--- config.mk ---
export PLATFORM = ihp-sg13g2
export DESIGN_NAME = cpu_run_ctrl
export DESIGN_NICKNAME = d
export VERILOG_FILES = /design/src/rtl/cpu_run_ctrl.sv
export SDC_FILE = /design/constraint.sdc
export NUM_CORES = 1
export LEC_CHECK = 0
export ABC_CLOCK_PERIOD_IN_PS = 2000
export BUFFER_PORTS_ARGS = -buffer_cell sg13g2_buf_4
export CORE_MARGIN = 25
export CORE_UTILIZATION = 41
export CTS_BUF_LIST = sg13g2_buf_2 sg13g2_buf_4 sg13g2_buf_8
export DETAILED_ROUTE_END_ITERATION = 6
export GPL_TIMING_DRIVEN = 1
export PLACE_DENSITY = 0.77
export SLEW_MARGIN = 10
export SYNTH_ARGS = -nofsm -noshare
export SYNTH_HDL_FRONTEND = slang
export SYNTH_SLANG_ARGS = --single-unit
--- constraint.sdc ---
create_clock -name clk -period 2 [get_ports clk]
set_input_delay 0.1 -clock clk [delete_from_list [all_inputs] [get_ports clk]]
set_output_delay 0.1 -clock clk [all_outputs]
set_load 0.01 [all_outputs]
--- src/rtl/cpu_run_ctrl.sv ---
// Run-control sequencer: turns monitor run/step/stop commands and a PC breakpoint into
// spaced cpu_start / quit_cmd pulses, with a drain hold-off after every quit.
module cpu_run_ctrl #(
    parameter int unsigned PC_W      = 30,
    parameter int unsigned STEP_W    = 16,
    parameter int unsigned DRAIN_CYC = 6
) (
    input  logic              clk,
    input  logic              rst_n,
    input  logic              cmd_start,
    input  logic              cmd_step,
    input  logic [STEP_W-1:0] step_count,
    input  logic              cmd_quit,
    input  logic              bp_set,
    input  logic              bp_clr,
    input  logic [PC_W-1:0]   bp_addr,
    input  logic              pc_adv,
    input  logic [PC_W-1:0]   pc_cur,
    output logic              cpu_start,
    output logic              quit_cmd,
    output logic              cmd_busy,
    output logic              running,
    output logic              step_done,
    output logic              bp_hit
);

    localparam int unsigned DcW = $clog2(DRAIN_CYC + 1);

    typedef enum logic [2:0] {StIdle, StStart, StRun, StQuit, StDrain} state_e;

    state_e            state_q, state_d;
    logic [STEP_W-1:0] step_cnt_q, step_cnt_d;
    logic              step_mode_q, step_mode_d;
    logic              mask_q, mask_d;
    logic              bp_en_q, bp_en_d;
    logic [PC_W-1:0]   bp_addr_q, bp_addr_d;
    logic              bp_hit_q, bp_hit_d;
    logic              step_done_q, step_done_d;
    logic [DcW-1:0]    drain_cnt_q, drain_cnt_d;

    logic step_stop;
    logic bp_stop;

    assign step_stop = step_mode_q && pc_adv && (step_cnt_q == STEP_W'(1));
    // The mask suppresses the compare on the first advance so a resume from the bp PC runs on.
    assign bp_stop   = bp_en_q && pc_adv && (pc_cur == bp_addr_q) && !mask_q;

    always_comb begin
        state_d     = state_q;
        step_cnt_d  = step_cnt_q;
        step_mode_d = step_mode_q;
        mask_d      = mask_q;
        bp_en_d     = bp_en_q;
        bp_addr_d   = bp_addr_q;
        bp_hit_d    = bp_hit_q;
        step_done_d = 1'b0;
        drain_cnt_d = drain_cnt_q;

        if (bp_set) begin
            bp_addr_d = bp_addr;
            bp_en_d   = 1'b1;
        end
        if (bp_clr) begin
            bp_en_d = 1'b0;
        end

        unique case (state_q)
            StIdle: begin
                if (cmd_step && (step_count != '0)) begin
                    state_d     = StStart;
                    step_cnt_d  = step_count;
                    step_mode_d = 1'b1;
                    bp_hit_d    = 1'b0;
                end else if (cmd_start) begin
                    state_d     = StStart;
                    step_mode_d = 1'b0;
                    bp_hit_d    = 1'b0;
                end
            end
            StStart: begin
                mask_d  = 1'b1;
                state_d = StRun;
            end
            StRun: begin
                if (pc_adv) begin
                    mask_d = 1'b0;
                    if (step_mode_q) begin
                        step_cnt_d = step_cnt_q - STEP_W'(1);
                    end
                end
                if (cmd_quit || step_stop || bp_stop) begin
                    state_d     = StQuit;
                    step_done_d = step_stop;
                    if (bp_stop) begin
                        bp_hit_d = 1'b1;
                    end
                end
            end
            StQuit: begin
                drain_cnt_d = '0;
                state_d     = StDrain;
            end
            StDrain: begin
                if (drain_cnt_q == DcW'(DRAIN_CYC - 1)) begin
                    state_d = StIdle;
                end else begin
                    drain_cnt_d = drain_cnt_q + DcW'(1);
                end
            end
            default: state_d = StIdle;
        endcase
    end

    always_ff @(posedge clk or negedge rst_n) begin
        if (!rst_n) begin
            state_q     <= StIdle;
            step_cnt_q  <= '0;
            step_mode_q <= 1'b0;
            mask_q      <= 1'b0;
            bp_en_q     <= 1'b0;
            bp_addr_q   <= '0;
            bp_hit_q    <= 1'b0;
            step_done_q <= 1'b0;
            drain_cnt_q <= '0;
        end else begin
            state_q     <= state_d;
            step_cnt_q  <= step_cnt_d;
            step_mode_q <= step_mode_d;
            mask_q      <= mask_d;
            bp_en_q     <= bp_en_d;
            bp_addr_q   <= bp_addr_d;
            bp_hit_q    <= bp_hit_d;
            step_done_q <= step_done_d;
            drain_cnt_q <= drain_cnt_d;
        end
    end

    assign cpu_start = (state_q == StStart);
    assign quit_cmd  = (state_q == StQuit);
    assign cmd_busy  = (state_q != StIdle);
    assign running   = (state_q == StRun);
    assign step_done = step_done_q;
    assign bp_hit    = bp_hit_q;

endmodule

==> results of run 1 <==
-- routing by layer --
| metal | vias to the layer above | share of wire [%] | GRT usage (%) |
|---|---|---|---|
| Metal5 | - | 0 | 0 |
| Metal4 | 0 | 2.1 | 0 |
| Metal3 | 79 | 47 | 11.0 |
| Metal2 | 1259 | 50 | 16.0 |
| Metal1 | 1443 | - | - |
-- worst min-delay path by stage --
stage	endpoint	cells past startpoint	from	slack, ns
global route	step_cnt_q[14]	3	step_count[14]	0.004
floorplan	bp_en_q	1	bp_clr	0.16
CTS	step_cnt_q[9]	3	step_count[9]	0.002
detailed placement	bp_en_q	2	bp_clr	0.23
finish	step_cnt_q[4]	3	step_count[4]	0.02
global placement	bp_en_q	2	bp_clr	0.23
-- through the flow --
step                      hold WS (ns)  power (mW)  cell area (µm²)  utilization, %
after floorplan                  0.156        2.66             5550               -
after global placement           0.231        2.92             6860            52.3
after detailed placement         0.233        2.96             6860            52.3
after CTS                      0.00222        3.96             7840            59.8
after global routing           0.00429        4.16             7870            60.0
final                           0.0223        3.96             7870            60.0
-- logic make-up (layout without fill, tap and decap cells) --
logic type	count (synthesis)	after routing	share of synthesized area (%)
AO/OA/AOI/OAI	64	64	11.2
XOR/XNOR	30	30	7.85
flip-flops	57	57	50.3
multiplexers	30	30	9.81
AND/OR/NAND/NOR	90	90	16.4
buffers and inverters	29	188	4.41
-- repair_timing --
item	CTS	global route
endpoints found under the hold margin	33	2
setup endpoints to repair	0	0
hold buffers	34	2
-- registers in the layout (all words and copies together), names as in the netlist --
signal       count
step_done        1
step_mode_q      1
step_cnt_q      16
state_q          3
bp_addr_q       30
mask_q           1
bp_en_q          1
drain_cnt_q      3
bp_hit           1
-- power by group through the flow --
stage          Clock, mW  Combinational (mW)  Sequential, mW
2_1_floorplan          0               0.612            2.04
4_1_cts            0.968               0.909            2.08
3_5_place_dp           0               0.859            2.10
5_1_grt             1.03                1.02            2.11
3_3_place_gp           0               0.834            2.09
6_report           0.956               0.922            2.09
-- layout make-up --
class | instances | share of cell area, %
clock inverters | 7 | 0.484
inverters | 16 | 1.13
multi-input cells | 214 | 31.9
repair buffers | 148 | 26.0
flip-flops and latches | 57 | 35.5
clock buffers | 17 | 4.98
-- worst max-delay path, cell delays in order --
cell	delay (ns)
dlygate4sd3_1	0.36
buf_4	0.08
nor4_1	0.29
and4_1	0.27
o21ai_1	0.18
buf_1	0.15
buf_1	0.16
a21o_1	0.14
o21ai_1	0.04
-- cells in the final DEF (no fill, tap or decap) --
cell	Yosys	final
or2_1	6	6
and2_1	6	6
nor2b_1	2	2
dlygate4sd3_1	0	36
and4_1	1	1
buf_1	6	21
or4_2	1	1
nor4_2	4	4
xnor2_1	20	20
dfrbpq_1	57	57
o21ai_1	35	35
nor2_1	11	11
nand2_1	11	11
buf_2	3	2
buf_4	1	90
buf_8	3	16
a21oi_1	16	16
and3_1	2	2
a221oi_1	4	4
nand2_2	1	1
inv_2	1	1
mux2_1	30	30
xor2_1	10	10
a22oi_1	6	6
inv_1	15	22
nand2b_1	3	3
nor4_1	8	8
nand4_1	16	16
or4_1	3	3
nand3_1	11	11
nor3_1	4	4
a21o_1	3	3
==> summary.txt, run 1 <==
Die W: 166 µm
FF+latch area: 0.00279 mm²
DR WL Metal4: 290 µm
Buffers on Ports: 89
Initial Utilization: 42.3%
Max IR drop VDD: 9.06 mV
vias in the first global route: 2937
syn_area_per_cell: 18.5 µm²
Placed Cells: 399
std cell rows: 30
final net count: 538
outcome: finished, violations left
WL Metal2: 6820 µm
die area: 0.0277 mm²
Pwr Density: 503 mW/mm²
Worst EP arrival: 1.76 ns
gpl congestion: 0.558
Via density: 6.06
P_leak: 401 nW
failing checks: max-fanout violations
core footprint: 0.0131 mm²
startpoint types: primary input
worst slack, placed: 0.515 ns
postcts setup bufs: 0
logic gate share of total power: 23.3%
synth top area cells: dfrbpq_1, mux2_1, o21ai_1
final hold viol count: 0
sequential-to-total area share from yosys stat: 50.3%
CTS tree: built
r2r endpoint: step_cnt_q[0]
antenna violations before repair: 0
max-fanout violation count: 1
area of the multi-input gates: 0.00251 mm²
Psw: 1.01 mW
CP required: 2.19 ns
Metal3 Routed Length: 6430 µm
fraction of synthesized cell area taken by the top area cell type: 50.3%
Sw Ratio: 25.6%
RSZ-0062 raised after global routing: no
Max Cap Viol: 0
CTS clk-pin slew, worst paths: 0.03 ns
final worst path period share: 78.6%
final setup fails: 0
setup TNS: 0 ns
pin count of the biggest net entering global routing: 17
IO Count: 90
H-tree levels: 4
Final WS setup: 0.429 ns
top cells by count, synth: dfrbpq_1, o21ai_1, mux2_1, xnor2_1
die height: 166 µm
Peak Freq: 0.637 GHz
CTS sink count: 57
Final HPWL DP: 10100 µm
clock share of power: 24.1%
Critical Path Sink: step_cnt_q[0]
Worst setup EP type: register
fillcell total: 645
DRC Markers: 0
FF+latch count, synth: 57
Via Count: 2781
Wirelength per Cell: 29.5 µm
ys flop type: dfrbpq_1
post-synth top area cell: dfrbpq_1
DRT iter0 DRCs: 266
CP max FO: 8
Internal Power: 2.95 mW
RR Startpoint: state_q[1]
Post-Synthesis Cells: 300
Cell variety after synth: 31
Crit. Startpoint: step_count[9]
worst skew pair latency: 0.33 ns
first-pass GRT wire length: 20600 µm
clk buf depth: 2
share of power burned in registers: 52.6%
worst slew pin tran: 0.324 ns
n_diodes: 0
R2R cell count: 7
Resized cells post-CTS: 0
kind of critical path: primary input to register
Tap Count: 0
DR pass1 iterations: 4
Synth Cell Area: 0.00555 mm²
Area growth syn-to-layout: 41.9%
syn nets: 384
count leader, synth: dfrbpq_1
gr usage total: 6.63%
Period minus WS final: 1.57 ns
CTS buffer count: 17
Worst Skew: 0.00550 ns
final wirelength: 13500 µm
Pins Over Slew Limit: 0
FF-to-FF setup slack: 0.53 ns
Non-Filler Instances: 459
share of cells above drive strength 1: 25.1%
global route total overflow: 0
Rel. slew slack: 87.1%
YS warnings: 1
antenna viol nets, final: 0
CTS root buf: buf_4
Hold/Removal Path Class: primary input to register
(Power assumes the default switching activity.)
==> inputs of run 2 (changes only) <==
- ABC_CLOCK_PERIOD_IN_PS: 2000 -> 1400
- PLACE_DENSITY: 0.77 -> 0.8
- clock period: 2 -> 1.4 ns (I/O delays scaled with it)
==> summary.txt, run 2 (synthesis gave the netlist of run 1 again) <==
biggest regs: bp_addr_q: 30 flops, step_cnt_q: 16 flops
Max IR drop VDD: 9.82 mV
worst skew pair latency: 0.32 ns
Max Cap Viol: 0
CTS tree: built
Via density: 5.96
final hold viol count: 0
Wirelength per Cell: 28.9 µm
DRT iter0 DRCs: 195
CTS sink count: 57
CP max FO: 8
core footprint: 0.0131 mm²
Sw Ratio: 25.5%
gpl congestion: 0.552
Peak Freq: 0.763 GHz
global route total overflow: 0
worst-path cell chain: dlygate4sd3_1 > buf_4 > nor4_1 > and4_1 > o21ai_1 > buf_1 > a21o_1 > o21ai_1
Tap Count: 0
setup TNS: 0 ns
CTS clk-pin slew, worst paths: 0.03 ns
DR WL Metal4: 243 µm
Placed Cells: 404
antenna viol nets, final: 0
n_diodes: 0
Via Count: 2857
Largest register FFs: 30
Rel. slew slack: 89.0%
Hold/Removal Path Class: primary input to register
first-pass GRT wire length: 20900 µm
CTS root buf: buf_4
vias in the first global route: 2997
hold depth: 3
Non-Filler Instances: 479
Biggest register: bp_addr_q
Post-DP Area: 0.00689 mm²
R2R cell count: 6
die height: 166 µm
Die W: 166 µm
CP peak stage delay: 0.36 ns
final worst path period share: 93.6%
most used cell, CP: o21ai_1
final net count: 558
DR pass1 iterations: 4
commonest non-fill, non-tap cells in the layout: buf_4, dfrbpq_1, dlygate4sd3_1
CTS buffer count: 17
Final HPWL DP: 10500 µm
share of cells above drive strength 1: 24.4%
Worst EP arrival: 1.50 ns
Pins Over Slew Limit: 0
IO Count: 90
logic gate share of total power: 24.1%
Worst path top cell family by delay: buffers and inverters
Period minus WS final: 1.31 ns
std cell rows: 30
CP required: 1.59 ns
clk buf depth: 2
Area growth syn-to-layout: 47.0%
H-tree levels: 4
startpoint types: primary input
DRC Markers: 0
max-fanout violation count: 1
final setup fails: 0
die area: 0.0277 mm²
antenna violations before repair: 0
CP max-delay cell: dlygate4sd3_1
final wirelength: 13800 µm
RSZ-0062 raised after global routing: no
P_leak: 392 nW
Initial Utilization: 42.3%
Worst setup EP type: register
Pwr Density: 700 mW/mm²
outcome: finished, violations left
critical path depth in cells: 8
Design Area, Final: 0.00816 mm²
kind of critical path: primary input to register
Metal3 Routed Length: 6400 µm
Psw: 1.46 mW
Worst Skew: 0.00471 ns
share of power burned in registers: 52.1%
failing checks: max-fanout violations
commonest non-fill, non-tap cell in the layout: buf_4
gr usage total: 6.72%
Buf+Inv Stages, Crit Path: 3
Internal Power: 4.26 mW
worst slew pin tran: 0.277 ns
pin count of the biggest net entering global routing: 17
WL Metal2: 7180 µm
Buffers on Ports: 89
clock share of power: 23.7%
## run 2: cell types whose count changed in the layout (fill, tap and decap cells not counted)
cell	previous run	this run
buf_1	21	26
buf_2	2	3
dlygate4sd3_1	36	50
nor4_1	8	7
nor4_2	4	5
## run 2: power groups by stage
stage	clock network (mW)	logic (mW)	registers (mW)
2_1_floorplan	0	0.875	2.92
3_3_place_gp	0	1.22	2.97
3_5_place_dp	0	1.26	2.99
4_1_cts	1.37	1.36	2.97
5_1_grt	1.45	1.53	3.01
6_report	1.36	1.38	2.98
## run 2: tightest hold or removal path, cell delays in order
cell	delay, ns
buf_4	0.06
o21ai_1	0.10
a21oi_1	0.06
## run 2: path summary, 6_finish.rpt
kind                                from       endpoint  slack [ns]
max                        step_count[6]  step_cnt_q[0]        0.09
min                        step_count[5]  step_cnt_q[5]       0.004
max reg2reg                   state_q[2]  step_cnt_q[0]        0.09
min reg2reg                      bp_en_q        bp_en_q        0.30
max in group asynchronous          rst_n  step_cnt_q[1]        0.57
min in group asynchronous          rst_n  bp_addr_q[18]        0.33
## run 2: area by class of cell
class                   count  area [µm²]
multi-input cells         214        2520
fillers                   614        4960
flip-flops and latches     57        2790
inverters                  16        88.9
clock inverters             7        38.1
repair buffers            168        2320
clock buffers              17         392
## run 2: per-stage QoR
stage	total power, mW	setup WS (ns)	utilization [%]	hold slack (ns)
detailed placement	4.25	0.0565	52.5	0.200
floorplan	3.79	0.337	-	0.126
global placement	4.20	0.0893	52.5	0.200
finish	5.71	0.0898	62.2	0.00379
CTS	5.70	0.0267	61.8	0.00104
global route	5.99	0.0121	62.2	0.000614
## run 2: layer usage
metal	part of all wire, %	global-route usage, %
Metal2	52	16.4
Metal3	46	11.0
Metal4	1.8	0
Metal5	0.10	0
## run 2: timing repair
| action | in CTS | in global routing |
|---|---|---|
| gates resized for setup | 0 | 1 |
| hold buffers | 48 | 2 |
| setup buffers | 0 | 1 |
| setup endpoints to repair | 0 | 9 |
| hold endpoints to repair | 46 | 2 |
==> inputs of run 3 (changes only) <==
- CORE_UTILIZATION: 41 -> 49
- PLACE_DENSITY: 0.8 -> 0.91
- SKIP_CTS_REPAIR_TIMING: default -> 1
==> summary.txt, run 3 (synthesis gave the netlist of run 1 again) <==
Peak Freq: 0.642 GHz
startpoint types: register
antenna viol nets, final: 0
Design Area, Final: 0.00821 mm²
Final Util: 76.2%
Post-DP Area: 0.00695 mm²
global route total overflow: 0
share of power burned in registers: 51.0%
kind of critical path: register to register
most used cell, CP: nand4_1
antenna violations before repair: 0
final worst path period share: 111%
Max IR drop VDD: 14.2 mV
die height: 156 µm
Worst Skew: 0.00755 ns
failing checks: max-fanout violations, negative setup slack
worst skew pair latency: 0.34 ns
worst slew pin tran: 0.309 ns
final net count: 562
gr usage total: 7.68%
CP max-delay cell: nor4_1
CTS root buf: buf_4
final hold viol count: 0
n_diodes: 0
commonest non-fill, non-tap cell in the layout: buf_4
Internal Power: 4.32 mW
Worst path top cell family by delay: simple AND/OR/NAND/NOR gates
clk buf depth: 2
gpl congestion: 0.565
CTS clk-pin slew, worst paths: 0.03 ns
Buf+Inv Stages, Crit Path: 0
Die W: 156 µm
final wirelength: 16100 µm
Biggest register: bp_addr_q
Area growth syn-to-layout: 48.0%
worst-path cell chain: xnor2_1 > nand4_1 > nor4_1 > nand4_1 > a221oi_1
IO Count: 90
clock share of power: 23.5%
PnR Total Power: 5.87 mW
Tap Count: 0
worst slack, placed: 0.118 ns
share of cells above drive strength 1: 25.1%
H-tree levels: 4
CTS buffer count: 17
Sw Ratio: 26.3%
Hold/Removal Path Class: primary input to register
max-fanout violation count: 1
DRT iter0 DRCs: 268
Psw: 1.54 mW
first-pass GRT wire length: 20100 µm
DR pass1 iterations: 4
CP required: 1.58 ns
Rel. slew slack: 87.7%
area of the multi-input gates: 0.00252 mm²
Final HPWL DP: 10600 µm
Via Count: 3134
Initial Utilization: 51.5%
FF+latch area: 0.00279 mm²
std cell rows: 27
CTS sink count: 57
core footprint: 0.0108 mm²
Worst EP arrival: 1.74 ns
vias in the first global route: 2869
Wirelength per Cell: 33.2 µm
P_leak: 251 nW
CP max FO: 2
Largest register FFs: 30
CTS tree: built
Pins Over Slew Limit: 0
Period minus WS final: 1.56 ns
Final WS setup: -0.158 ns
biggest regs: bp_addr_q: 30 flops, step_cnt_q: 16 flops
setup TNS: -0.279 ns
Buffers on Ports: 89
Pwr Density: 714 mW/mm²
die area: 0.0245 mm²
outcome: finished, violations left
final setup fails: 2
Max Cap Viol: 0
logic gate share of total power: 25.5%
commonest non-fill, non-tap cells in the layout: buf_4, dfrbpq_1, dlygate4sd3_1
Via density: 6.49
Worst setup EP type: register
CP peak stage delay: 0.33 ns
fillcell total: 399
pin count of the biggest net entering global routing: 17
DRC Markers: 0
==> run 3: power groups by stage <==
| stage | sequential (mW) | combinational, mW | clock, mW |
|---|---|---|---|
| floorplan | 2.92 | 0.875 | 0 |
| global placement | 2.97 | 1.27 | 0 |
| detailed placement | 2.99 | 1.31 | 0 |
| CTS | 2.97 | 1.34 | 1.37 |
| global route | 3.03 | 1.64 | 1.49 |
| finish | 2.99 | 1.49 | 1.38 |
==> run 3: cell type report <==
class / instances / share of cell area [%]
Clock buffer: 17 / 4.77
Clock inverter: 7 / 0.464
Inverter: 16 / 1.08
Multi-Input combinational cell: 214 / 30.7
Sequential cell: 57 / 34.0
Timing Repair Buffer: 172 / 29.0
==> run 3: worst paths after layout <==
kind                       slack (ns)  depth (start not counted)            end           from
max                             -0.16                          5     state_q[0]  bp_addr_q[20]
min                              0.01                          3  step_cnt_q[4]  step_count[4]
max reg2reg                     -0.16                          5     state_q[0]  bp_addr_q[20]
min reg2reg                      0.32                          2        bp_en_q        bp_en_q
max in group asynchronous        0.96                          3   bp_addr_q[3]          rst_n
min in group asynchronous        0.08                          2  bp_addr_q[28]          rst_n
==> run 3: metal layers <==
metal / up-vias / routed length [µm] / track usage [%]
Metal1: 1496 / - / -
Metal2: 1465 / 8150 / 18.0
Metal3: 169 / 6960 / 13.1
Metal4: 4 / 922 / 0.132
Metal5: - / 24 / 0
==> run 3: worst reg2reg max path: cells and delay by family (launching register included) <==
family / cells / stage delay (ns)
compound gates: 1 / 0.18
xor+xnor: 1 / 0.14
flops: 1 / 0.22
simple gates: 3 / 0.87
==> run 3: metrics by stage <==
step / std cells / hold slack (ns)
floorplan: 300 / 0.126
global placement: 408 / 0.200
detailed placement: 408 / 0.201
CTS: 432 / -0.149
global route: 483 / 0.000393
finish: 483 / 0.0121
